$ cat src/rtl/serial_adder_ctrl.sv
// Bit-serial add/subtract unit: one full_adder cell is time-shared across all bit
// positions, LSB first, with the carry held in a register between bits.

module full_adder (
  input  logic a,
  input  logic b,
  input  logic cin,
  output logic s,
  output logic cout
);
  assign s    = a ^ b ^ cin;
  assign cout = (a & b) | (cin & (a ^ b));
endmodule

module serial_adder_ctrl #(
  parameter int unsigned WIDTH = 8
) (
  input  logic             clk,
  input  logic             rst,
  input  logic             start,
  input  logic             sub,
  input  logic [WIDTH-1:0] a_in,
  input  logic [WIDTH-1:0] b_in,
  output logic             busy,
  output logic             done,
  output logic [WIDTH-1:0] sum,
  output logic             cout,
  output logic             ovf
);
  localparam int unsigned CntW = $clog2(WIDTH);

  typedef enum logic [1:0] {StIdle, StRun, StDone} state_e;

  state_e           r_state;
  logic [WIDTH-1:0] r_a;
  logic [WIDTH-1:0] r_b;
  logic [WIDTH-2:0] r_res;
  logic [CntW-1:0]  r_cnt;
  logic             r_carry;

  logic w_s;
  logic w_cout;
  logic w_last;

  full_adder u_fa (
    .a    (r_a[0]),
    .b    (r_b[0]),
    .cin  (r_carry),
    .s    (w_s),
    .cout (w_cout)
  );

  assign w_last = (r_cnt == CntW'(WIDTH - 1));

  always_ff @(posedge clk) begin
    if (rst) begin
      r_state <= StIdle;
      r_a     <= '0;
      r_b     <= '0;
      r_res   <= '0;
      r_cnt   <= '0;
      r_carry <= 1'b0;
      busy    <= 1'b0;
      done    <= 1'b0;
      sum     <= '0;
      cout    <= 1'b0;
      ovf     <= 1'b0;
    end else begin
      unique case (r_state)
        StIdle, StDone: begin
          done <= 1'b0;
          if (start) begin
            r_state <= StRun;
            r_a     <= a_in;
            // Subtract as a + ~b + 1: the +1 enters as the initial carry.
            r_b     <= sub ? ~b_in : b_in;
            r_carry <= sub;
            r_cnt   <= '0;
            busy    <= 1'b1;
          end else begin
            r_state <= StIdle;
          end
        end
        StRun: begin
          r_a     <= r_a >> 1;
          r_b     <= r_b >> 1;
          r_res   <= (WIDTH-1)'({w_s, r_res} >> 1);
          r_carry <= w_cout;
          r_cnt   <= r_cnt + 1'b1;
          if (w_last) begin
            // r_carry here is the carry into the MSB, w_cout the carry out of it.
            sum     <= {w_s, r_res};
            cout    <= w_cout;
            ovf     <= r_carry ^ w_cout;
            busy    <= 1'b0;
            done    <= 1'b1;
            r_state <= StDone;
          end
        end
        default: r_state <= StIdle;
      endcase
    end
  end

endmodule

$ cat config.mk
export PLATFORM = ihp-sg13g2
export DESIGN_NAME = serial_adder_ctrl
export DESIGN_NICKNAME = d
export VERILOG_FILES = /design/src/rtl/serial_adder_ctrl.sv
export SDC_FILE = /design/constraint.sdc
export NUM_CORES = 1
export LEC_CHECK = 0
export BUFFER_PORTS_ARGS = -buffer_cell sg13g2_buf_2
export CORE_ASPECT_RATIO = 1.4
export CORE_MARGIN = 22
export CORE_UTILIZATION = 50
export CTS_BUF_LIST = sg13g2_buf_4 sg13g2_buf_8
export DETAILED_ROUTE_END_ITERATION = 12
export PLACE_DENSITY = 0.74
export SETUP_SLACK_MARGIN = 0.3
export SYNTH_ARGS = -nofsm -noshare
export SYNTH_HDL_FRONTEND = slang
export SYNTH_SLANG_ARGS = --single-unit
$ cat constraint.sdc
create_clock -name clk -period 1.1 [get_ports clk]
set_clock_uncertainty 0.15 [all_clocks]
set_input_delay 0.22 -clock clk [delete_from_list [all_inputs] [get_ports clk]]
set_output_delay 0.22 -clock clk [all_outputs]
set_load 0.02 [all_outputs]
# Yosys cells after proc, flatten, opt, wreduce, memory -nomap -nowiden
# Index checks and enable logic that the tools add are counted.
[totals] reg_bits=41 input_bits=20 out_inout_bits=12 wordCells=48
[op_classes] mux=17 add_sub_neg=1 n_reduce_logical=7 n_bitwise=7 n_eq_ne=5
[ops] cell="8-bit one-hot mux with 2 select lines" count=2
[ops] cell="8-bit 2-to-1 mux" count=3
[ops] cell="8-bit inverter" count=1
[ops] cell="1-bit one-hot mux with 2 select lines" count=3
[ops] cell="3-bit one-hot mux with 2 select lines" count=1
[ops] cell="2-bit AND reduction" count=3
[ops] cell="1-bit 2-to-1 mux" count=5
[ops] cell="2-bit inequality test (second input constant)" count=2
[ops] cell="2-bit one-hot mux with 2 select lines" count=1
[ops] cell="3-bit by 1-bit adder with 3-bit output (second input constant)" count=1
[ops] cell="3-bit == test (second input constant)" count=1
[ops] cell="3-bit 2-to-1 mux" count=1
[ops] cell="3-bit AND reduction" count=1
[ops] cell="1-bit XOR" count=3
[ops] cell="1-bit AND" count=2
[ops] cell="2-bit by 1-bit == test with 1-bit output (second input constant)" count=1
[ops] cell="2-bit == test (second input constant)" count=1
[ops] cell="2-bit logical NOT" count=1
[ops] cell="2-bit 2-to-1 mux" count=1
[ops] cell="2-bit nonzero test" count=1
[ops] cell="2-bit OR reduction" count=1
[ops] cell="1-bit bitwise OR" count=1

# Depth between registers and ports, before layout
# Gate-level depths: netlist of the first run.
[logic_depth] word_depth=4 depth_mapped=6 depth_no_buf=4

# By module
# From an unflattened synthesis of the first run, not the netlist that was laid out.
[hier_totals] hier_cells=196 hier_area_um2=3497.5
[modules_own_cells] module="serial_adder_ctrl" cells_each=191 instances=1 area_each_um2=3444.9
[modules_own_cells] module="full_adder" cells_each=5 instances=1 area_each_um2=52.6

# Least setup slack after synthesis of the first run
# OpenSTA, ideal clock, no wires.
[synth_path] kind="flip-flop to flip-flop" start="register r_state[0]" end="register r_a[0]" path_buffers=2 setup_time_ps=126 path_slack_ps=89 stages_incl_launch_ff=7 arrival_ps=735 cell_sequence="dfrbpq_1 > nor2b_2 > buf_8 > nor2_2 > buf_8 > nand2_1 > a21oi_1"
[synth_between] elab_chain_cells=4 elab_cells_between_ends=8 cone_classes="3 x eq/ne; 1 x mux; 4 x reduce/logical"
[synth_rtl] item="from (decl)" line_no="34" text="state_e r_state;"
[synth_rtl] item="from (signal assigned)" line_no="57" text="r_state <= StIdle;"
[synth_rtl] item="from (signal assigned)" line_no="73" text="r_state <= StRun;"
[synth_rtl] item="from (signal assigned)" line_no="81" text="r_state <= StIdle;"
[synth_rtl] item="2-bit == test or 2-bit logical NOT (tied branches)" line_no="69" text="unique case (r_state)"
[synth_rtl] item="2-bit OR reduction" line_no="69"
[synth_rtl] item="2-bit inequality test (no line) or 2-bit nonzero test (tied branches)"
[synth_rtl] item="2-bit AND reduction (no line)"
[synth_rtl] item="to (signal assigned)" line_no="74" text="r_a <= a_in;"
[synth_rtl] item="to (signal assigned)" line_no="85" text="r_a <= r_a >> 1;"
[synth_rtl] item="to (decl)" line_no="35" text="logic [WIDTH-1:0] r_a;"
# Several ways; a longest one is shown, not always the timed one.
# A chain may end at the register's enable or synchronous reset.

# Final worst setup path of the first run
[layout_path] start="register r_state[0]" end="register r_a[2]"
# The elaborated chain is that of the path after synthesis.

==> results of run 1 <==
## critical path, cell delays in order (launching register included)
cell	delay, ps
dfrbpq_2	190
nor2b_2	90
buf_2	80
nor2_2	160
buf_8	140
nand2_1	60
a21oi_1	70
## power groups by stage
stage               registers [mW]  clock network, mW  logic [mW]
floorplan                     2.13                  0       0.148
global placement              2.13                  0       0.222
detailed placement            2.13                  0       0.225
CTS                           2.11              0.690       0.262
global route                  2.12              0.732       0.320
finish                        2.12              0.669       0.294
## flip-flops by register name, summed over array words and instances, names as in the netlist
register / flops
busy: 1
r_cnt: 3
r_state: 2
sum: 8
r_b: 8
r_a: 8
done: 1
ovf: 1
cout: 1
r_carry: 1
r_res: 7
## cells in the final DEF, fill, tap and decap left out, drive strengths merged
| cell type | n |
|---|---|
| a21oi | 37 |
| a221oi | 1 |
| a22oi | 17 |
| buf | 97 |
| dfrbpq | 41 |
| inv | 7 |
| nand2 | 48 |
| nand2b | 2 |
| nand3 | 2 |
| nand3b | 1 |
| nor2 | 13 |
| nor2b | 3 |
| nor3 | 2 |
| o21ai | 1 |
| tiehi | 41 |
| xnor2 | 2 |
| xor2 | 9 |
## kinds of logic after synthesis
| group | count (synthesis) | share of synthesized area |
|---|---|---|
| compound gates | 56 | 0.1597 |
| other cells | 1 | 0.002131 |
| flops | 41 | 0.5899 |
| xor+xnor | 11 | 0.04689 |
| buf+inv | 14 | 0.04050 |
| simple gates | 71 | 0.1609 |
## final timing paths
path,to,slack (ps),cells past startpoint
worst min-delay path,sum[4]$_SDFFE_PP0P_,20,2
worst min register to register,r_a[6]$_SDFFE_PP0P_,150,2
worst max-delay path,r_a[2]$_SDFFE_PP0P_,40,6
worst max register to register,r_a[2]$_SDFFE_PP0P_,40,6
## per-stage QoR
step / cell area (um^2) / utilization / hold slack [ps] / cells
after CTS: 4873 / 0.7410 / 10.90 / 318
after global placement: 4173 / 0.6345 / 130.1 / 278
after global routing: 5075 / 0.7716 / 19.66 / 324
after detailed placement: 4173 / 0.6345 / 135.8 / 278
after floorplan: 3763 / - / 127.8 / 234
final: 5075 / 0.7716 / 24.73 / 324
## area by class of cell
| type | instances | area share |
|---|---|---|
| sequential | 41 | 0.4015 |
| multi-input combinational | 138 | 0.2971 |
| timing repair buffer | 88 | 0.2095 |
| tie | 41 | 0.05863 |
| clock buffer | 9 | 0.02574 |
| clock inverter | 7 | 0.007508 |
## per-layer routing
metal   part of all wire  routed length, um  track usage
Metal2              0.62               3992       0.1620
Metal3              0.37               2368      0.07043
Metal4             0.016                103            0
Metal5            0.0020                 13            0
## what timing repair did
action | CTS | global route
gates resized for setup | 62 | 31
hold buffers | 0 | 0
setup buffers | 24 | 6
gates cloned | 0 | 0
endpoints found under the setup margin | 53 | 53
pin swaps | 19 | 19
==> impl_metrics.py, run 1 <==
metrics = {
    "final_layout": {
        "final_nets": 339,
        "nFillCells": 277,
        "multi_input_area_um2": 1508,
        "syn_to_final_growth_pct": 49.01,
        "final-seq-area_um2": 2038,
        "antenna_cells": 0,
        "drive_above_1_share": 0.4352,
    },
    "global_route": {
        "grt.overflow.total": 0,
        "grt_pass1_wl_mm": 9.489,
        "grt_max_degree": 9,
        "track_usage": 0.05513,
        "antenna_found_initial": 0,
        "grt_pass1_vias": 1588,
    },
    "clock_network": {
        "cts_tree": "built",
        "cts_buffers": 9,
        "clock_latency_ps": 230,
        "clock_tree.buffer_depth": 2,
        "clock-sinks": 41,
        "ctsHtreeMaxLevel": 3,
        "path_clk_slew_ps": 50,
        "cts-root-buf": "buf_4",
    },
    "logic_synthesis": {
        "yosysWarnings": 1,
        "netlist_instances": 194,
        "synth_commonest_cells": "48 x nand2_1, 41 x dfrbpq_1, 37 x a21oi_1, 17 x a22oi_1, 11 x nor2_1",
        "postSynthAreaPerCell_um2": 17.55,
        "ys.flop_type": "dfrbpq_1",
        "synth_cell_types": 20,
        "synth_top_area_cell": "dfrbpq_1",
        "yosysMostFrequentCell": "nand2_1",
        "ys_ff_latch": 41,
        "synth_area_leaders": "dfrbpq_1 59%, nand2_1 10%, a21oi_1 9.9%",
        "netlist_area_um2": 3406,
        "synth-seq-area-share": 0.5899,
        "synth_top_area_frac": 0.5899,
    },
    "pwr": {
        "p_comb_frac": 0.095,
        "total_power_mw": 3.079,
        "p_switching_mw": 0.5318,
        "switching_share": 0.1727,
        "leakagePower_nw": 134.5,
        "power.density_nw_per_um2": 606.8,
        "clkPwrFrac": 0.217,
        "vdd_drop_max_mv": 6.406,
        "power_frac_seq": 0.687,
        "p_int_mw": 2.547,
    },
    "place": {
        "routabilityCongestion": 0.4927,
        "post-dp-hpwl_mm": 4.429,
        "port_buffers": 31,
        "pre_cts_ws_ps": 1.618,
    },
    "drt": {
        "drt-initial-drc-count": 70,
        "totalWireLength_mm": 6.477,
        "drc_errors": 0,
        "drt-pass1-iter-count": 4,
        "wl_per_cell_um": 19.99,
        "vias_per_cell": 5.111,
        "num_vias": 1656,
        "ant_nets": 0,
    },
    "timing": {
        "max_slew_margin": 0.9152,
        "worst_pin_slew_ps": 212.7,
        "drv_fanout": 0,
        "setup_ws_ps": 41.42,
        "fin_crit_sh": 0.9623,
        "fmax_ghz": 0.9447,
        "finalSetupViolations": 0,
        "slew_violations": 0,
        "hold_violations": 0,
        "period_needed_ps": 1059,
        "fin_tns_setup_ps": 0,
        "rsz0062_at_grt": "yes",
    },
    "floorplan": {
        "nWellTaps": 0,
        "row_count": 25,
        "die-height_um": 141.7,
        "dieArea_um2": 16110,
        "fp.coreArea_um2": 6577,
        "ioPinCount": 32,
        "start_util": 0.5178,
        "dieWidth_um": 113.8,
    },
    "critical_path": {
        "critPathMaxFanout": 8,
        "startpoint": "r_state[0]$_SDFFE_PP0P_",
        "critical_path_class": "flip-flop to flip-flop",
        "worstPathArrival_ps": 1020,
        "reg2reg_from": "r_state[0]$_SDFFE_PP0P_",
        "end_kind": "flip-flop",
        "startpoint_type": "flip-flop",
        "required_ps": 1060,
    },
    "min_path": {
        "hold_path.class": "input port to flip-flop",
        "hp-start": "rst",
    },
    "outcome": {
        "outcome": "completed",
    },
    "flow_run": {
        "cap_violations": 0,
    },
}
Power figures use the tool's default switching activity.
==> inputs of run 2 (changes only) <==
Settings changed: CORE_ASPECT_RATIO 1.4 to 1.2.
==> run 2 against run 1 <==
Setup slack got worse by 4.7 ps. Power is 1.1% higher. Final cell count did not move. Via count down 0.12%. Count of clock-buffer cells in the layout stayed put. Die area shrank 0.45%. Critical path type unchanged. Critical endpoint is now r_cnt[2]$_SDFFE_PP0P_.
==> impl_metrics.py, run 2 (synthesis results as in run 1) <==
metrics = {
    "outcome": {
        "outcome": "completed",
    },
    "place": {
        "post-dp-hpwl_mm": 4.398,
        "port_buffers": 31,
        "routabilityCongestion": 0.4926,
        "pre_cts_ws_ps": -14.73,
    },
    "critical_path": {
        "startpoint_type": "flip-flop",
        "critPathMaxFanout": 5,
        "path_cells": "nor2b_2 > buf_8 > buf_1 > nand3_1 > xor2_1 > nor3_1",
        "critPathSlowestCell": "dfrbpq_2",
        "r2r_setup_slack_ps": 40,
        "end_kind": "flip-flop",
        "critical_path_class": "flip-flop to flip-flop",
        "slowest_delay_ps": 200,
        "worstPathArrival_ps": 1000,
        "required_ps": 1040,
    },
    "drt": {
        "drt-initial-drc-count": 76,
        "wl_per_cell_um": 20.58,
        "vias_per_cell": 5.105,
        "drt-pass1-iter-count": 4,
        "num_vias": 1654,
        "totalWireLength_mm": 6.669,
        "ant_nets": 0,
        "drc_errors": 0,
    },
    "clock_network": {
        "clock_latency_ps": 230,
        "clock-sinks": 41,
        "cts_hold_buffers": 0,
        "cts_buffers": 9,
        "clock_tree.buffer_depth": 2,
        "path_clk_slew_ps": 50,
        "ctsHtreeMaxLevel": 3,
        "cts_tree": "built",
        "cts-root-buf": "buf_4",
    },
    "global_route": {
        "grt_pass1_vias": 1720,
        "grt_max_degree": 9,
        "track_usage": 0.05746,
        "grt.overflow.total": 0,
        "grt_pass1_wl_mm": 10.13,
        "antenna_found_initial": 0,
    },
    "floorplan": {
        "dieArea_um2": 16040,
        "row_count": 23,
        "start_util": 0.5231,
        "die-height_um": 134.4,
        "fp.coreArea_um2": 6510,
        "dieWidth_um": 119.3,
        "ioPinCount": 32,
        "nWellTaps": 0,
    },
    "final_layout": {
        "final_core_util": 0.8002,
        "final_common_cell": "tiehi",
        "nFillCells": 240,
        "reg.largest.list": "r_a (8), r_b (8), sum (8)",
        "final_cell_mix": "41 x tiehi, 30 x buf_2, 27 x nand2_1",
        "final_nets": 339,
        "antenna_cells": 0,
        "syn_to_final_growth_pct": 52.96,
        "drive_above_1_share": 0.4167,
    },
    "timing": {
        "worst_pin_slew_ps": 165.9,
        "finalSetupViolations": 0,
        "drv_fanout": 0,
        "hold_violations": 0,
        "fin_crit_sh": 0.9666,
        "fmax_ghz": 0.9405,
        "period_needed_ps": 1063,
        "max_slew_margin": 0.9338,
        "slew_violations": 0,
        "setup_ws_ps": 36.71,
        "rsz0062_at_grt": "yes",
    },
    "pwr": {
        "power.density_nw_per_um2": 597.5,
        "total_power_mw": 3.112,
        "vdd_drop_max_mv": 5.345,
        "leakagePower_nw": 130.5,
    },
    "min_path": {
        "hold_path.class": "input port to flip-flop",
    },
    "flow_run": {
        "cap_violations": 0,
    },
}
-- run 2: where the power goes --
| part | switching (mW) | internal, mW |
|---|---|---|
| logic | 0.161 | 0.171 |
| clock network | 0.349 | 0.320 |
| registers | 0.0236 | 2.09 |
-- run 2: area by class of cell --
type                            instances  area (um^2)  share of cell area
Clock inverter                          7        38.10            0.007315
Sequential cell                        41         2039              0.3915
Tie cell                               41        297.6             0.05712
Timing Repair Buffer                   88         1261              0.2421
Multi-Input combinational cell        138         1442              0.2769
Clock buffer                            9        130.6             0.02508
-- run 2: per-layer routing --
layer | vias to the layer above | global-route usage | wire length, um
Metal1 | 910 | - | -
Metal2 | 716 | 0.1623 | 3984
Metal3 | 28 | 0.07860 | 2537
Metal4 | 0 | 0 | 147
Metal5 | - | 0 | 0
-- run 2: worst max-delay path: cells and delay by family, from the launching register on --
kind | cells | cell delay, ps
flops | 1 | 200
simple gates | 3 | 300
buf+inv | 2 | 170
xor+xnor | 1 | 110
-- run 2: final timing paths --
path	to	depth (start not counted)	start
worst min-delay path	done$_SDFFE_PP0P_	2	rst
worst min register to register	r_a[4]$_SDFFE_PP0P_	2	r_a[4]$_SDFFE_PP0P_
worst max-delay path	r_cnt[2]$_SDFFE_PP0P_	6	r_state[0]$_SDFFE_PP0P_
worst max register to register	r_cnt[2]$_SDFFE_PP0P_	6	r_state[0]$_SDFFE_PP0P_
-- run 2: stage by stage --
stage | std cells | hold WS (ps) | TNS (ps) | instance area [um^2]
floorplan | 234 | 127.8 | 0 | 3763
global placement | 275 | 130.4 | -7.966 | 4197
detailed placement | 275 | 134.3 | -56.78 | 4197
CTS | 319 | 33.75 | 0 | 4899
global route | 324 | 28.96 | -70.47 | 5209
finish | 324 | 37.05 | 0 | 5209
-- run 2: what timing repair did --
item,CTS,global route
pin swaps,13,19
setup buffers,28,5
gates resized for setup,46,42
hold endpoints to repair,0,0
cloned,0,0
endpoints found under the setup margin,53,53
==> inputs of run 3 (changes only) <==
Settings changed: CORE_MARGIN 22 to unset.
==> run 3 against run 2 <==
Non-clock buffer count unchanged. Sequential power barely moved. Maximum frequency decreased by 1.5%. Sequential share of layout area is 0.75 points higher. Sequential cell count unchanged. Register-to-register slack lost 20 ps. Die area shrank 14%. Hold slack better by 3.2 ps. Design area decreased by 1.9%. Critical path type unchanged. Critical endpoint is now busy$_SDFFE_PP0P_. Largest power group unchanged.
==> impl_metrics.py, run 3 (synthesis results as in run 1) <==
metrics = {
    "clock_network": {
        "ctsHtreeMaxLevel": 3,
        "clock_latency_ps": 230,
        "cts_buffers": 9,
        "clock_tree.buffer_depth": 2,
        "cts-root-buf": "buf_4",
        "clock-sinks": 41,
        "cts_tree": "built",
        "path_clk_slew_ps": 40,
        "cts_hold_buffers": 0,
    },
    "pwr": {
        "clkPwrFrac": 0.216,
        "p_comb_frac": 0.100,
        "power_frac_seq": 0.683,
        "leakagePower_nw": 131.9,
        "total_power_mw": 3.096,
        "p_int_mw": 2.563,
        "vdd_drop_max_mv": 12.83,
        "power.density_nw_per_um2": 605.8,
        "switching_share": 0.1721,
        "p_switching_mw": 0.5327,
    },
    "floorplan": {
        "ioPinCount": 32,
        "start_util": 0.5231,
        "dieArea_um2": 13840,
        "die-height_um": 125.4,
        "fp.coreArea_um2": 6510,
        "nWellTaps": 0,
        "row_count": 23,
        "dieWidth_um": 110.3,
    },
    "drt": {
        "drt-pass1-iter-count": 4,
        "drc_errors": 0,
        "ant_nets": 0,
        "num_vias": 1640,
        "totalWireLength_mm": 6.561,
        "drt-initial-drc-count": 109,
        "vias_per_cell": 5.062,
        "wl_per_cell_um": 20.25,
    },
    "critical_path": {
        "worstPathArrival_ps": 1040,
        "reg2reg_depth": 6,
        "critical_path_class": "flip-flop to flip-flop",
        "path_cells": "nand3_1 > nand2b_2 > buf_8 > buf_1 > a21oi_2 > nor2_2",
        "required_ps": 1060,
        "startpoint_type": "flip-flop",
        "critPathSlowestCell": "dfrbpq_1",
        "cp_num_buf_inv": 2,
        "end_kind": "flip-flop",
        "slowest_delay_ps": 200,
        "critical_path_depth": 6,
        "critPathMaxFanout": 3,
        "cpLargestDelayFamily": "simple AND/OR/NAND/NOR gates",
    },
    "global_route": {
        "antenna_found_initial": 0,
        "grt_max_degree": 9,
        "grt_pass1_wl_mm": 9.748,
        "use_metal4": 0,
        "track_usage": 0.06511,
        "grt.overflow.total": 0,
        "grt_use_metal2": 0.1983,
        "grt_busiest_layer": "Metal2",
        "metal3_usage": 0.07876,
        "grt_pass1_vias": 1625,
    },
    "flow_run": {
        "cap_violations": 0,
    },
    "final_layout": {
        "antenna_cells": 0,
        "final_nets": 339,
        "reg.largest.list": "r_a (8), r_b (8), sum (8)",
        "final_cell_mix": "41 x tiehi, 31 x buf_2, 30 x nand2_2",
        "syn_to_final_growth_pct": 50.08,
        "drive_above_1_share": 0.4352,
        "final_common_cell": "tiehi",
        "stdcell_count": 324,
        "nFillCells": 252,
    },
    "timing": {
        "fin_crit_sh": 0.9810,
        "max_slew_margin": 0.9354,
        "period_needed_ps": 1079,
        "rsz0062_at_grt": "yes",
        "worst_pin_slew_ps": 162.0,
        "hold_violations": 0,
        "fmax_ghz": 0.9267,
        "slew_violations": 0,
        "setup_ws_ps": 20.93,
        "drv_fanout": 0,
        "finalSetupViolations": 0,
    },
    "place": {
        "post-dp-hpwl_mm": 4.235,
        "placed_cells": 275,
        "pre_cts_ws_ps": -49.72,
        "routabilityCongestion": 0.4693,
        "port_buffers": 31,
    },
    "min_path": {
        "min_path_cells": 3,
        "hold_path.class": "input port to flip-flop",
    },
    "outcome": {
        "outcome": "completed",
    },
}
[run 3: power groups by stage]
| stage | Clock, mW | Combinational [mW] | Sequential, mW |
|---|---|---|---|
| floorplan | 0 | 0.148 | 2.13 |
| global placement | 0 | 0.204 | 2.13 |
| detailed placement | 0 | 0.208 | 2.13 |
| CTS | 0.682 | 0.268 | 2.11 |
| global route | 0.736 | 0.338 | 2.12 |
| finish | 0.670 | 0.311 | 2.12 |
[run 3: what timing repair did]
action | CTS | global route
setup endpoints to repair | 53 | 53
setup buffers | 19 | 14
resized for setup | 50 | 51
pin swaps | 16 | 21
[run 3: layout make-up]
class	count	area, um^2	share of cell area
Sequential cell	41	2039	0.3990
Timing Repair Buffer	88	1125	0.2201
Clock buffer	9	130.6	0.02556
Multi-Input combinational cell	138	1481	0.2897
Clock inverter	7	38.10	0.007455
Tie cell	41	297.6	0.05822
[run 3: tightest hold or removal path, cell delays in order]
cell and delay (ps):
buf_2 60, a22oi_1 70, nor2_1 40
[run 3: final timing paths]
check | start | end | slack [ps]
worst max-delay path | r_cnt[1]$_SDFFE_PP0P_ | busy$_SDFFE_PP0P_ | 20
worst min-delay path | a_in[7] | r_a[7]$_SDFFE_PP0P_ | 40
worst min register to register | r_a[1]$_SDFFE_PP0P_ | r_a[1]$_SDFFE_PP0P_ | 150
worst max register to register | r_cnt[1]$_SDFFE_PP0P_ | busy$_SDFFE_PP0P_ | 20
[run 3: through the flow]
stage                     area (um^2)  setup TNS [ps]    util  hold slack, ps
after floorplan                  3763               0       -           127.8
after global placement           4113          -31.87  0.6318           128.3
after detailed placement         4113          -389.0  0.6318           132.3
after CTS                        4734               0  0.7271           30.87
after global routing             5111          -238.3  0.7851           31.01
final                            5111               0  0.7851           40.24
[run 3: layer usage]
metal   vias up  wire length (um)
Metal1      910                 -
Metal5        -                 0
Metal3       22              2261
Metal4        0                87
Metal2      708              4212
